File: src/rtl/mips_pkg.sv
// Shared encodings for the MIPS pipeline: opcodes, function fields,
// forwarding/regDest selects and the mul/div FSM states.
package mips_pkg;

    localparam logic [5:0] OP_RTYPE = 6'h00;
    localparam logic [5:0] OP_ADDI  = 6'h08;
    localparam logic [5:0] OP_ADDIU = 6'h09;
    localparam logic [5:0] OP_SLTI  = 6'h0A;
    localparam logic [5:0] OP_SLTIU = 6'h0B;
    localparam logic [5:0] OP_ANDI  = 6'h0C;
    localparam logic [5:0] OP_ORI   = 6'h0D;
    localparam logic [5:0] OP_XORI  = 6'h0E;
    localparam logic [5:0] OP_LUI   = 6'h0F;
    localparam logic [5:0] OP_LB    = 6'h20;
    localparam logic [5:0] OP_LH    = 6'h21;
    localparam logic [5:0] OP_LW    = 6'h23;
    localparam logic [5:0] OP_LBU   = 6'h24;
    localparam logic [5:0] OP_LHU   = 6'h25;
    localparam logic [5:0] OP_LWU   = 6'h27;
    localparam logic [5:0] OP_SB    = 6'h28;
    localparam logic [5:0] OP_SH    = 6'h29;
    localparam logic [5:0] OP_SW    = 6'h2B;

    localparam logic [5:0] F_SLL   = 6'h00;
    localparam logic [5:0] F_SRL   = 6'h02;
    localparam logic [5:0] F_SRA   = 6'h03;
    localparam logic [5:0] F_SLLV  = 6'h04;
    localparam logic [5:0] F_SRLV  = 6'h06;
    localparam logic [5:0] F_SRAV  = 6'h07;
    localparam logic [5:0] F_MFHI  = 6'h10;
    localparam logic [5:0] F_MTHI  = 6'h11;
    localparam logic [5:0] F_MFLO  = 6'h12;
    localparam logic [5:0] F_MTLO  = 6'h13;
    localparam logic [5:0] F_MULT  = 6'h18;
    localparam logic [5:0] F_MULTU = 6'h19;
    localparam logic [5:0] F_DIV   = 6'h1A;
    localparam logic [5:0] F_DIVU  = 6'h1B;
    localparam logic [5:0] F_ADDU  = 6'h21;
    localparam logic [5:0] F_SUBU  = 6'h23;
    localparam logic [5:0] F_AND   = 6'h24;
    localparam logic [5:0] F_OR    = 6'h25;
    localparam logic [5:0] F_XOR   = 6'h26;
    localparam logic [5:0] F_NOR   = 6'h27;
    localparam logic [5:0] F_SLT   = 6'h2A;
    localparam logic [5:0] F_SLTU  = 6'h2B;

    localparam logic [1:0] FWD_IDEX  = 2'b00;
    localparam logic [1:0] FWD_EXMEM = 2'b01;
    localparam logic [1:0] FWD_MEMWB = 2'b10;

    localparam logic [1:0] RD_RT  = 2'b00;
    localparam logic [1:0] RD_RD  = 2'b01;
    localparam logic [1:0] RD_R31 = 2'b10;

    typedef enum logic [1:0] {
        MD_IDLE,
        MD_BUSY,
        MD_FIX,
        MD_DONE
    } md_state_e;

    function automatic logic is_muldiv(input logic [5:0] func);
        return (func[5:2] == 4'b0110);
    endfunction

endpackage

File: src/rtl/muldiv_unit.sv
// Iterative shift-add multiplier / restoring divider with HI/LO,
// one bit per cycle on operand magnitudes, signs fixed up at the end.
module muldiv_unit
    import mips_pkg::*;
#(
    parameter int NB_DATA = 32
) (
    input  logic               clock,
    input  logic               reset_i,
    input  logic               en_pipeline_i,
    input  logic               start_i,
    input  logic               is_div_i,
    input  logic               signed_i,
    input  logic               mthi_i,
    input  logic               mtlo_i,
    input  logic [NB_DATA-1:0] op_a_i,
    input  logic [NB_DATA-1:0] op_b_i,
    output logic [NB_DATA-1:0] hi_o,
    output logic [NB_DATA-1:0] lo_o,
    output logic               busy_o,
    output logic               stall_o
);

    localparam int NB_CNT = $clog2(NB_DATA);
    localparam logic [NB_CNT-1:0] CNT_LAST = NB_CNT'(NB_DATA - 1);

    md_state_e state_q, state_d;
    logic [NB_CNT-1:0]    count_q, count_d;
    logic [2*NB_DATA-1:0] acc_q, acc_d;
    logic [NB_DATA-1:0]   dsor_q, dsor_d;
    logic [NB_DATA-1:0]   dvd_q, dvd_d;
    logic [NB_DATA-1:0]   hi_q, hi_d;
    logic [NB_DATA-1:0]   lo_q, lo_d;
    logic is_div_q, is_div_d, sgn_q, sgn_d;
    logic neg_a_q, neg_a_d, neg_b_q, neg_b_d;
    logic div0_q, div0_d;

    logic [NB_DATA-1:0]   mag_a, mag_b, quo_fix, rem_fix;
    logic [NB_DATA:0]     mul_sum, rem_sh, diff;
    logic [2*NB_DATA-1:0] step, prod_fix;

    always_comb begin
        mag_a = (signed_i && op_a_i[NB_DATA-1]) ? -op_a_i : op_a_i;
        mag_b = (signed_i && op_b_i[NB_DATA-1]) ? -op_b_i : op_b_i;
        mul_sum = {1'b0, acc_q[2*NB_DATA-1:NB_DATA]}
                + {1'b0, (acc_q[0] ? dsor_q : {NB_DATA{1'b0}})};
        rem_sh = {acc_q[2*NB_DATA-1:NB_DATA], acc_q[NB_DATA-1]};
        diff   = rem_sh - {1'b0, dsor_q};
        if (is_div_q) begin
            step = diff[NB_DATA]
                 ? {rem_sh[NB_DATA-1:0], acc_q[NB_DATA-2:0], 1'b0}
                 : {diff[NB_DATA-1:0], acc_q[NB_DATA-2:0], 1'b1};
        end else begin
            step = {mul_sum, acc_q[NB_DATA-1:1]};
        end
        prod_fix = (sgn_q && (neg_a_q ^ neg_b_q)) ? -acc_q : acc_q;
        quo_fix  = (sgn_q && (neg_a_q ^ neg_b_q))
                 ? -acc_q[NB_DATA-1:0] : acc_q[NB_DATA-1:0];
        rem_fix  = (sgn_q && neg_a_q)
                 ? -acc_q[2*NB_DATA-1:NB_DATA] : acc_q[2*NB_DATA-1:NB_DATA];
    end

    always_comb begin
        state_d  = state_q;
        count_d  = count_q;
        acc_d    = acc_q;
        dsor_d   = dsor_q;
        dvd_d    = dvd_q;
        hi_d     = hi_q;
        lo_d     = lo_q;
        is_div_d = is_div_q;
        sgn_d    = sgn_q;
        neg_a_d  = neg_a_q;
        neg_b_d  = neg_b_q;
        div0_d   = div0_q;
        unique case (state_q)
            MD_IDLE: begin
                if (start_i) begin
                    state_d  = MD_BUSY;
                    count_d  = '0;
                    // mul: low half holds multiplier; div: low half holds dividend
                    acc_d    = {{NB_DATA{1'b0}}, (is_div_i ? mag_a : mag_b)};
                    dsor_d   = is_div_i ? mag_b : mag_a;
                    dvd_d    = op_a_i;
                    is_div_d = is_div_i;
                    sgn_d    = signed_i;
                    neg_a_d  = op_a_i[NB_DATA-1];
                    neg_b_d  = op_b_i[NB_DATA-1];
                    div0_d   = (op_b_i == '0);
                end else if (en_pipeline_i) begin
                    if (mthi_i) hi_d = op_a_i;
                    if (mtlo_i) lo_d = op_a_i;
                end
            end
            MD_BUSY: begin
                acc_d   = step;
                count_d = count_q + 1'b1;
                if (count_q == CNT_LAST) state_d = MD_FIX;
            end
            MD_FIX: begin
                state_d = MD_DONE;
                if (!is_div_q) begin
                    hi_d = prod_fix[2*NB_DATA-1:NB_DATA];
                    lo_d = prod_fix[NB_DATA-1:0];
                end else if (div0_q) begin
                    hi_d = dvd_q;
                    lo_d = '1;
                end else begin
                    hi_d = rem_fix;
                    lo_d = quo_fix;
                end
            end
            MD_DONE: begin
                if (en_pipeline_i) state_d = MD_IDLE;
            end
            default: state_d = MD_IDLE;
        endcase
    end

    always_ff @(negedge clock) begin
        if (!reset_i) begin
            state_q  <= MD_IDLE;
            count_q  <= '0;
            acc_q    <= '0;
            dsor_q   <= '0;
            dvd_q    <= '0;
            hi_q     <= '0;
            lo_q     <= '0;
            is_div_q <= 1'b0;
            sgn_q    <= 1'b0;
            neg_a_q  <= 1'b0;
            neg_b_q  <= 1'b0;
            div0_q   <= 1'b0;
        end else begin
            state_q  <= state_d;
            count_q  <= count_d;
            acc_q    <= acc_d;
            dsor_q   <= dsor_d;
            dvd_q    <= dvd_d;
            hi_q     <= hi_d;
            lo_q     <= lo_d;
            is_div_q <= is_div_d;
            sgn_q    <= sgn_d;
            neg_a_q  <= neg_a_d;
            neg_b_q  <= neg_b_d;
            div0_q   <= div0_d;
        end
    end

    assign busy_o  = (state_q == MD_BUSY) || (state_q == MD_FIX);
    assign stall_o = reset_i && (busy_o || ((state_q == MD_IDLE) && start_i));
    assign hi_o    = reset_i ? hi_q : '0;
    assign lo_o    = reset_i ? lo_q : '0;

endmodule

File: src/rtl/execute_stage.sv
// MIPS EX stage: operand forwarding, ALU, destination select and
// the HI/LO mul/div unit that stalls the front of the pipeline.
module execute_stage
    import mips_pkg::*;
#(
    parameter int NB_DATA     = 32,
    parameter int NB_REG      = 5,
    parameter int NB_FUNCTION = 6,
    parameter int NB_OP       = 6,
    parameter int N_REGDEST   = 2
) (
    input  logic                   clock,
    input  logic                   reset_i,
    input  logic                   en_pipeline_i,
    input  logic [NB_DATA-1:0]     pc_i,
    input  logic [NB_DATA-1:0]     data_ra_i,
    input  logic [NB_DATA-1:0]     data_rb_i,
    input  logic [NB_DATA-1:0]     inm_ext_i,
    input  logic                   tipeI_i,
    input  logic [NB_FUNCTION-1:0] function_i,
    input  logic [NB_OP-1:0]       opcode_i,
    input  logic [N_REGDEST-1:0]   regDest_signal_i,
    input  logic [NB_REG-1:0]      register_b_i,
    input  logic [NB_REG-1:0]      register_rw_i,
    input  logic [1:0]             fwd_a_sel_i,
    input  logic [1:0]             fwd_b_sel_i,
    input  logic [NB_DATA-1:0]     ex_mem_data_i,
    input  logic [NB_DATA-1:0]     mem_wb_data_i,
    output logic [NB_DATA-1:0]     alu_result_o,
    output logic [NB_DATA-1:0]     data_write_mem_o,
    output logic [NB_REG-1:0]      register_rw_o,
    output logic                   stall_o,
    output logic [NB_DATA-1:0]     hi_o,
    output logic [NB_DATA-1:0]     lo_o
);

    logic [NB_DATA-1:0] opa, opb, alu_b, zimm, alu_res;
    logic [4:0] shamt;
    logic is_r, md_start, md_busy;

    always_comb begin
        unique case (fwd_a_sel_i)
            FWD_EXMEM: opa = ex_mem_data_i;
            FWD_MEMWB: opa = mem_wb_data_i;
            default:   opa = data_ra_i;
        endcase
        unique case (fwd_b_sel_i)
            FWD_EXMEM: opb = ex_mem_data_i;
            FWD_MEMWB: opb = mem_wb_data_i;
            default:   opb = data_rb_i;
        endcase
    end

    assign alu_b    = tipeI_i ? inm_ext_i : opb;
    assign zimm     = {{(NB_DATA-16){1'b0}}, inm_ext_i[15:0]};
    assign shamt    = inm_ext_i[10:6];
    assign is_r     = (opcode_i == OP_RTYPE);
    assign md_start = is_r && is_muldiv(function_i);

    muldiv_unit #(.NB_DATA(NB_DATA)) u_muldiv (
        .clock         (clock),
        .reset_i       (reset_i),
        .en_pipeline_i (en_pipeline_i),
        .start_i       (md_start),
        .is_div_i      (function_i[1]),
        .signed_i      (!function_i[0]),
        .mthi_i        (is_r && (function_i == F_MTHI)),
        .mtlo_i        (is_r && (function_i == F_MTLO)),
        .op_a_i        (opa),
        .op_b_i        (opb),
        .hi_o          (hi_o),
        .lo_o          (lo_o),
        .busy_o        (md_busy),
        .stall_o       (stall_o)
    );

    always_comb begin
        alu_res = '0;
        unique case (opcode_i)
            OP_RTYPE: begin
                unique case (function_i)
                    F_ADDU:  alu_res = opa + alu_b;
                    F_SUBU:  alu_res = opa - alu_b;
                    F_AND:   alu_res = opa & alu_b;
                    F_OR:    alu_res = opa | alu_b;
                    F_XOR:   alu_res = opa ^ alu_b;
                    F_NOR:   alu_res = ~(opa | alu_b);
                    F_SLT:   alu_res = NB_DATA'($signed(opa) < $signed(alu_b));
                    F_SLTU:  alu_res = NB_DATA'(opa < alu_b);
                    F_SLL:   alu_res = alu_b << shamt;
                    F_SRL:   alu_res = alu_b >> shamt;
                    F_SRA:   alu_res = $signed(alu_b) >>> shamt;
                    F_SLLV:  alu_res = alu_b << opa[4:0];
                    F_SRLV:  alu_res = alu_b >> opa[4:0];
                    F_SRAV:  alu_res = $signed(alu_b) >>> opa[4:0];
                    F_MFHI:  alu_res = hi_o;
                    F_MFLO:  alu_res = lo_o;
                    default: alu_res = '0;
                endcase
            end
            OP_ADDI, OP_ADDIU, OP_LB, OP_LH, OP_LW, OP_LBU, OP_LHU,
            OP_LWU, OP_SB, OP_SH, OP_SW:
                     alu_res = opa + alu_b;
            OP_SLTI:  alu_res = NB_DATA'($signed(opa) < $signed(alu_b));
            OP_SLTIU: alu_res = NB_DATA'(opa < alu_b);
            OP_ANDI:  alu_res = opa & zimm;
            OP_ORI:   alu_res = opa | zimm;
            OP_XORI:  alu_res = opa ^ zimm;
            OP_LUI:   alu_res = {inm_ext_i[15:0], {(NB_DATA-16){1'b0}}};
            default:  alu_res = '0;
        endcase
    end

    always_comb begin
        alu_result_o  = alu_res;
        register_rw_o = '0;
        unique case (regDest_signal_i)
            RD_RT:  register_rw_o = register_b_i;
            RD_RD:  register_rw_o = register_rw_i;
            RD_R31: begin
                register_rw_o = NB_REG'(31);
                alu_result_o  = pc_i + NB_DATA'(8);
            end
            default: register_rw_o = '0;
        endcase
    end

    assign data_write_mem_o = opb;

endmodule
File: config.mk
export PLATFORM = asap7
export DESIGN_NAME = execute_stage
export DESIGN_NICKNAME = d
export VERILOG_FILES = /design/src/rtl/mips_pkg.sv /design/src/rtl/muldiv_unit.sv /design/src/rtl/execute_stage.sv
export SDC_FILE = /design/constraint.sdc
export NUM_CORES = 2
export LEC_CHECK = 0
export BUFFER_PORTS_ARGS = -buffer_cell BUFx4_ASAP7_75t_R
export CORE_AREA = 2 2 43.3 39.4
export CORNER = WC
export CTS_BUF_LIST = BUFx2_ASAP7_75t_R
export CTS_CLUSTER_DIAMETER = 30
export DETAILED_ROUTE_END_ITERATION = 10
export DIE_AREA = 0 0 45.3 41.4
export PLACE_DENSITY_LB_ADDON = 0.3
export SYNTH_ARGS = -nofsm -noshare
export SYNTH_HDL_FRONTEND = slang
export SYNTH_SLANG_ARGS = --single-unit
File: constraint.sdc
# times in ps, capacitances in fF
create_clock -name clock -period 2210 [get_ports clock]
set_input_delay 331.5 -clock clock [delete_from_list [all_inputs] [get_ports clock]]
set_output_delay 331.5 -clock clock [all_outputs]
set_load 10 [all_outputs]
==> flow_summary_export.csv <==
group,metric,value,unit
cts,clock-root-buffer,"BUFx2_ASAP7_75t_R",
worst_setup_path,worst_path_max_delay_cell,"DFFLQNx1_ASAP7_75t_R",
finish,final_net_count,5604,
finish,fill_cells,8067,
cts,path_clk_slew,35,ps
synthesis,number_of_distinct_standard_cells_referenced_by_the_synthesized_netlist,50,
synthesis,syn_area_per_cell,0.107,sq um
sta,grt_setup_unrepaired,"false",
synthesis,synth.cell_area,579,sq um
synthesis,syn_warnings,1,
global_route,overall_overflow_remaining_after_global_route,0,
global_route,first_global_vias,44900,
finish,share_of_layout_cells_above_drive_strength_1,0.447,
floorplanning,core,1520,sq um
worst_setup_path,crit_path_end_kind,"primary output",
route,drt_first_pass_iters,5,
finish,finalCoreUtilization,0.394,
power,power.share.switching,0.444,
job,cap_violations,0,
sta,worst_pin_slew,339,ps
place,detailedPlace.worstSlack,13.2,ps
place,globalplace.congestion,0.752,
sta,postLayoutSetupSlackWorst,17.9,ps
cts,cts_htree_levels,2,
synthesis,synth_cells,5403,
sta,setup-tns-final,0,ps
power,cellInternalPower,0.208,mW
finish,layout_common_cells,"AO21x1_ASAP7_75t_R, NAND2x1_ASAP7_75t_R, OA211x2_ASAP7_75t_R",
floorplanning,core.rowCount,137,
power,vdd_ir_drop_max,234,uV
power,power.share.clock,0.153,
route,drt_first_iter_violations,1782,
synthesis,synth.area.top_cells,"DFFLQNx1_ASAP7_75t_R, AO21x1_ASAP7_75t_R, XNOR2x2_ASAP7_75t_R",
synthesis,postSynthRegisterBits,203,
sta,setup_viol,0,
global_route,global_route_wire_length_before_repair,33000,um
cts,clk_latency,169,ps
route,via_per_inst,9.88,
power,seq_power_share,0.220,
cts,tritoncts,"built",
worst_hold_path,worstHoldPathType,"reg2reg",
global_route,grt_use_total,0.149,
power,total_leakage_power,8190,nW
worst_setup_path,worst_ep_arrival_time,1861,ps
finish,area_growth,3.61,%
worst_setup_path,critical_path.startpoint_type,"flop",
route,avgRoutedWirePerCell,4.34,um
sta,final.setup_skew,24.4,ps
route,via_count,56800,
route,drt-total-wl,25000,um
worst_setup_path,cp_max_fo,3,
route,drt_drc_violations_left,0,
sta,final_max_slew_viol_count,46,
synthesis,synth_fp_nets,5632,
place,hpwlAfterDp,19900,um
floorplanning,floorplan.die.height,41.4,um
worst_setup_path,critical_path.max_stage_delay,78,ps
place,place.port_buffers,357,
synthesis,synth_async_sr_flop_share,0,
finish,number_of_inserted_diodes,0,
synthesis,synth_seq_area_share,0.102,
worst_setup_path,critPathMostFrequentCell,"AO21x1_ASAP7_75t_R",
floorplanning,die_area,1880,sq um
synthesis,synthDominantAreaCellType,"DFFLQNx1_ASAP7_75t_R",
power,power.density_cell_area,646,nW/um^2
cts,holdBufCountCts,0,
cts,tritoncts_num_sinks,203,
sta,hold_viol,0,
cts,numCtsBuffers,39,
synthesis,synth_top_cell_area_share,0.102,
route,detail-route-antenna-nets,0,
synthesis,synthFlopType,"DFFLQNx1_ASAP7_75t_R",
outcome,status,"finished with violations",
sta,maxSlewHeadroom,-0.0605,
worst_setup_path,critPathRequiredTime,1879,ps
finish,mostFrequentLayoutCell,"AO21x1_ASAP7_75t_R",
power,share_comb_of_total_power,0.628,
power,netSwitchingPower,0.172,mW
worst_setup_path,worst-setup-path-type,"reg2out",
outcome,failing_checks,"slew limit",
floorplanning,boundaryPins,358,
worst_setup_path,crit_path_cell_trace,"OR2x2 > INVx2 > AO21x1 > AO222x2 > AO21x1 > OR4x1 > AO221x1 > AOI21x1 > BUFx3 > AOI22x1 > AND3x1 > BUFx4",
floorplanning,die_width,45.3,um
global_route,maximum_number_of_pins_on_one_net_before_global_route_repair,128,
cts,clock_tree.buffer_depth,3,
floorplanning,initial_core_util,0.380,
[cell type report]
cell class	count	area, sq um	share of cell area
clock buffers	57	4.16	0.00692
clock inverters	13	0.846	0.00141
inverters	385	17.0	0.0283
multi-input cells	4229	460	0.766
flip-flops and latches	203	59.3	0.0987
well taps	343	10.0	0.0167
repair buffers	517	49.3	0.0822
[timing repair]
| action | CTS | global route |
|---|---|---|
| resized for setup | 0 | 2 |
| setup buffers | 0 | 1 |
| endpoints found under the setup margin | 0 | 2 |
| hold endpoints to repair | 0 | 0 |
[flip-flops by register name (all words and copies together), names as in the netlist]
signal             count
u_muldiv.acc_q        64
u_muldiv.count_q       5
u_muldiv.div0_q        1
u_muldiv.dsor_q       32
u_muldiv.dvd_q        31
u_muldiv.hi_q         32
u_muldiv.is_div_q      1
u_muldiv.lo_q         32
u_muldiv.neg_a_q       1
u_muldiv.neg_b_q       1
u_muldiv.sgn_q         1
u_muldiv.state_q       2
[cells in the mapped netlist (48+ instances only)]
library cell and instances:
BUFx2_ASAP7_75t_R 553, AOI21x1_ASAP7_75t_R 120, NAND2x1_ASAP7_75t_R 453, AND3x1_ASAP7_75t_R 267, XNOR2x2_ASAP7_75t_R 329, XOR2x2_ASAP7_75t_R 48
OA211x2_ASAP7_75t_R 437, AND2x2_ASAP7_75t_R 373, MAJx2_ASAP7_75t_R 106, OA21x2_ASAP7_75t_R 242, AOI211x1_ASAP7_75t_R 58, DFFLQNx1_ASAP7_75t_R 203
OR3x1_ASAP7_75t_R 164, OAI21x1_ASAP7_75t_R 88, AO21x1_ASAP7_75t_R 638, AO221x1_ASAP7_75t_R 124, OR2x2_ASAP7_75t_R 160, INVx1_ASAP7_75t_R 384
AND4x1_ASAP7_75t_R 52, NOR2x1_ASAP7_75t_R 257
[power by group through the flow]
stage                     combinational [mW]  sequential, mW  clock, mW
after floorplan                        0.185          0.0884          0
after global placement                 0.235          0.0885          0
after detailed placement               0.236          0.0885          0
after CTS                              0.236          0.0853     0.0582
after global routing                   0.246          0.0852     0.0622
final                                  0.243          0.0852     0.0592
[worst max-delay path, delay by kind of cell (launching register included)]
family	cells	cell delay (ps)
compound gates	6	252
simple gates	3	139
buf+inv	3	117
flops	1	78
[logic make-up after synthesis]
family,after synthesis,share of synthesized area
xor gates and xnor gates,382,0.106
buffers and inverters,971,0.105
AOI/OAI and AO/OA,1927,0.382
adders and majority gates,111,0.0258
and+or+nand+nor,1809,0.280
DFF,203,0.102
[through the flow]
step           std cells  total power, mW  hold WS, ps  area [sq um]
6_report            5747            0.388          116           600
4_1_cts             5746            0.380          116           600
5_1_grt             5747            0.393          119           600
3_3_place_gp        5676            0.324          112           595
2_1_floorplan       5403            0.273          110           579
3_5_place_dp        5676            0.324          113           595
[worst paths after layout]
| check | startpoint | slack, ps | cells past startpoint | end |
|---|---|---|---|---|
| worst max-delay path | u_muldiv.hi_q[31] | 18 | 12 | alu_result_o[31] |
| worst min-delay path | u_muldiv.hi_q[27] | 116 | 2 | u_muldiv.hi_q[27] |
| worst max register to register | u_muldiv.acc_q[0] | 1154 | 15 | u_muldiv.acc_q[61] |
| worst min register to register | u_muldiv.hi_q[27] | 116 | 2 | u_muldiv.hi_q[27] |
[layer usage]
metal  up-vias  track usage  wire length, um
M7           -     0.000561               11
M6           6     0.000742              106
M5         102       0.0296              902
M4         821        0.104             5190
M3        6354        0.267            10500
M2       30500        0.334             8240
M1       19000            -                -
Power figures use the tool's default switching activity.
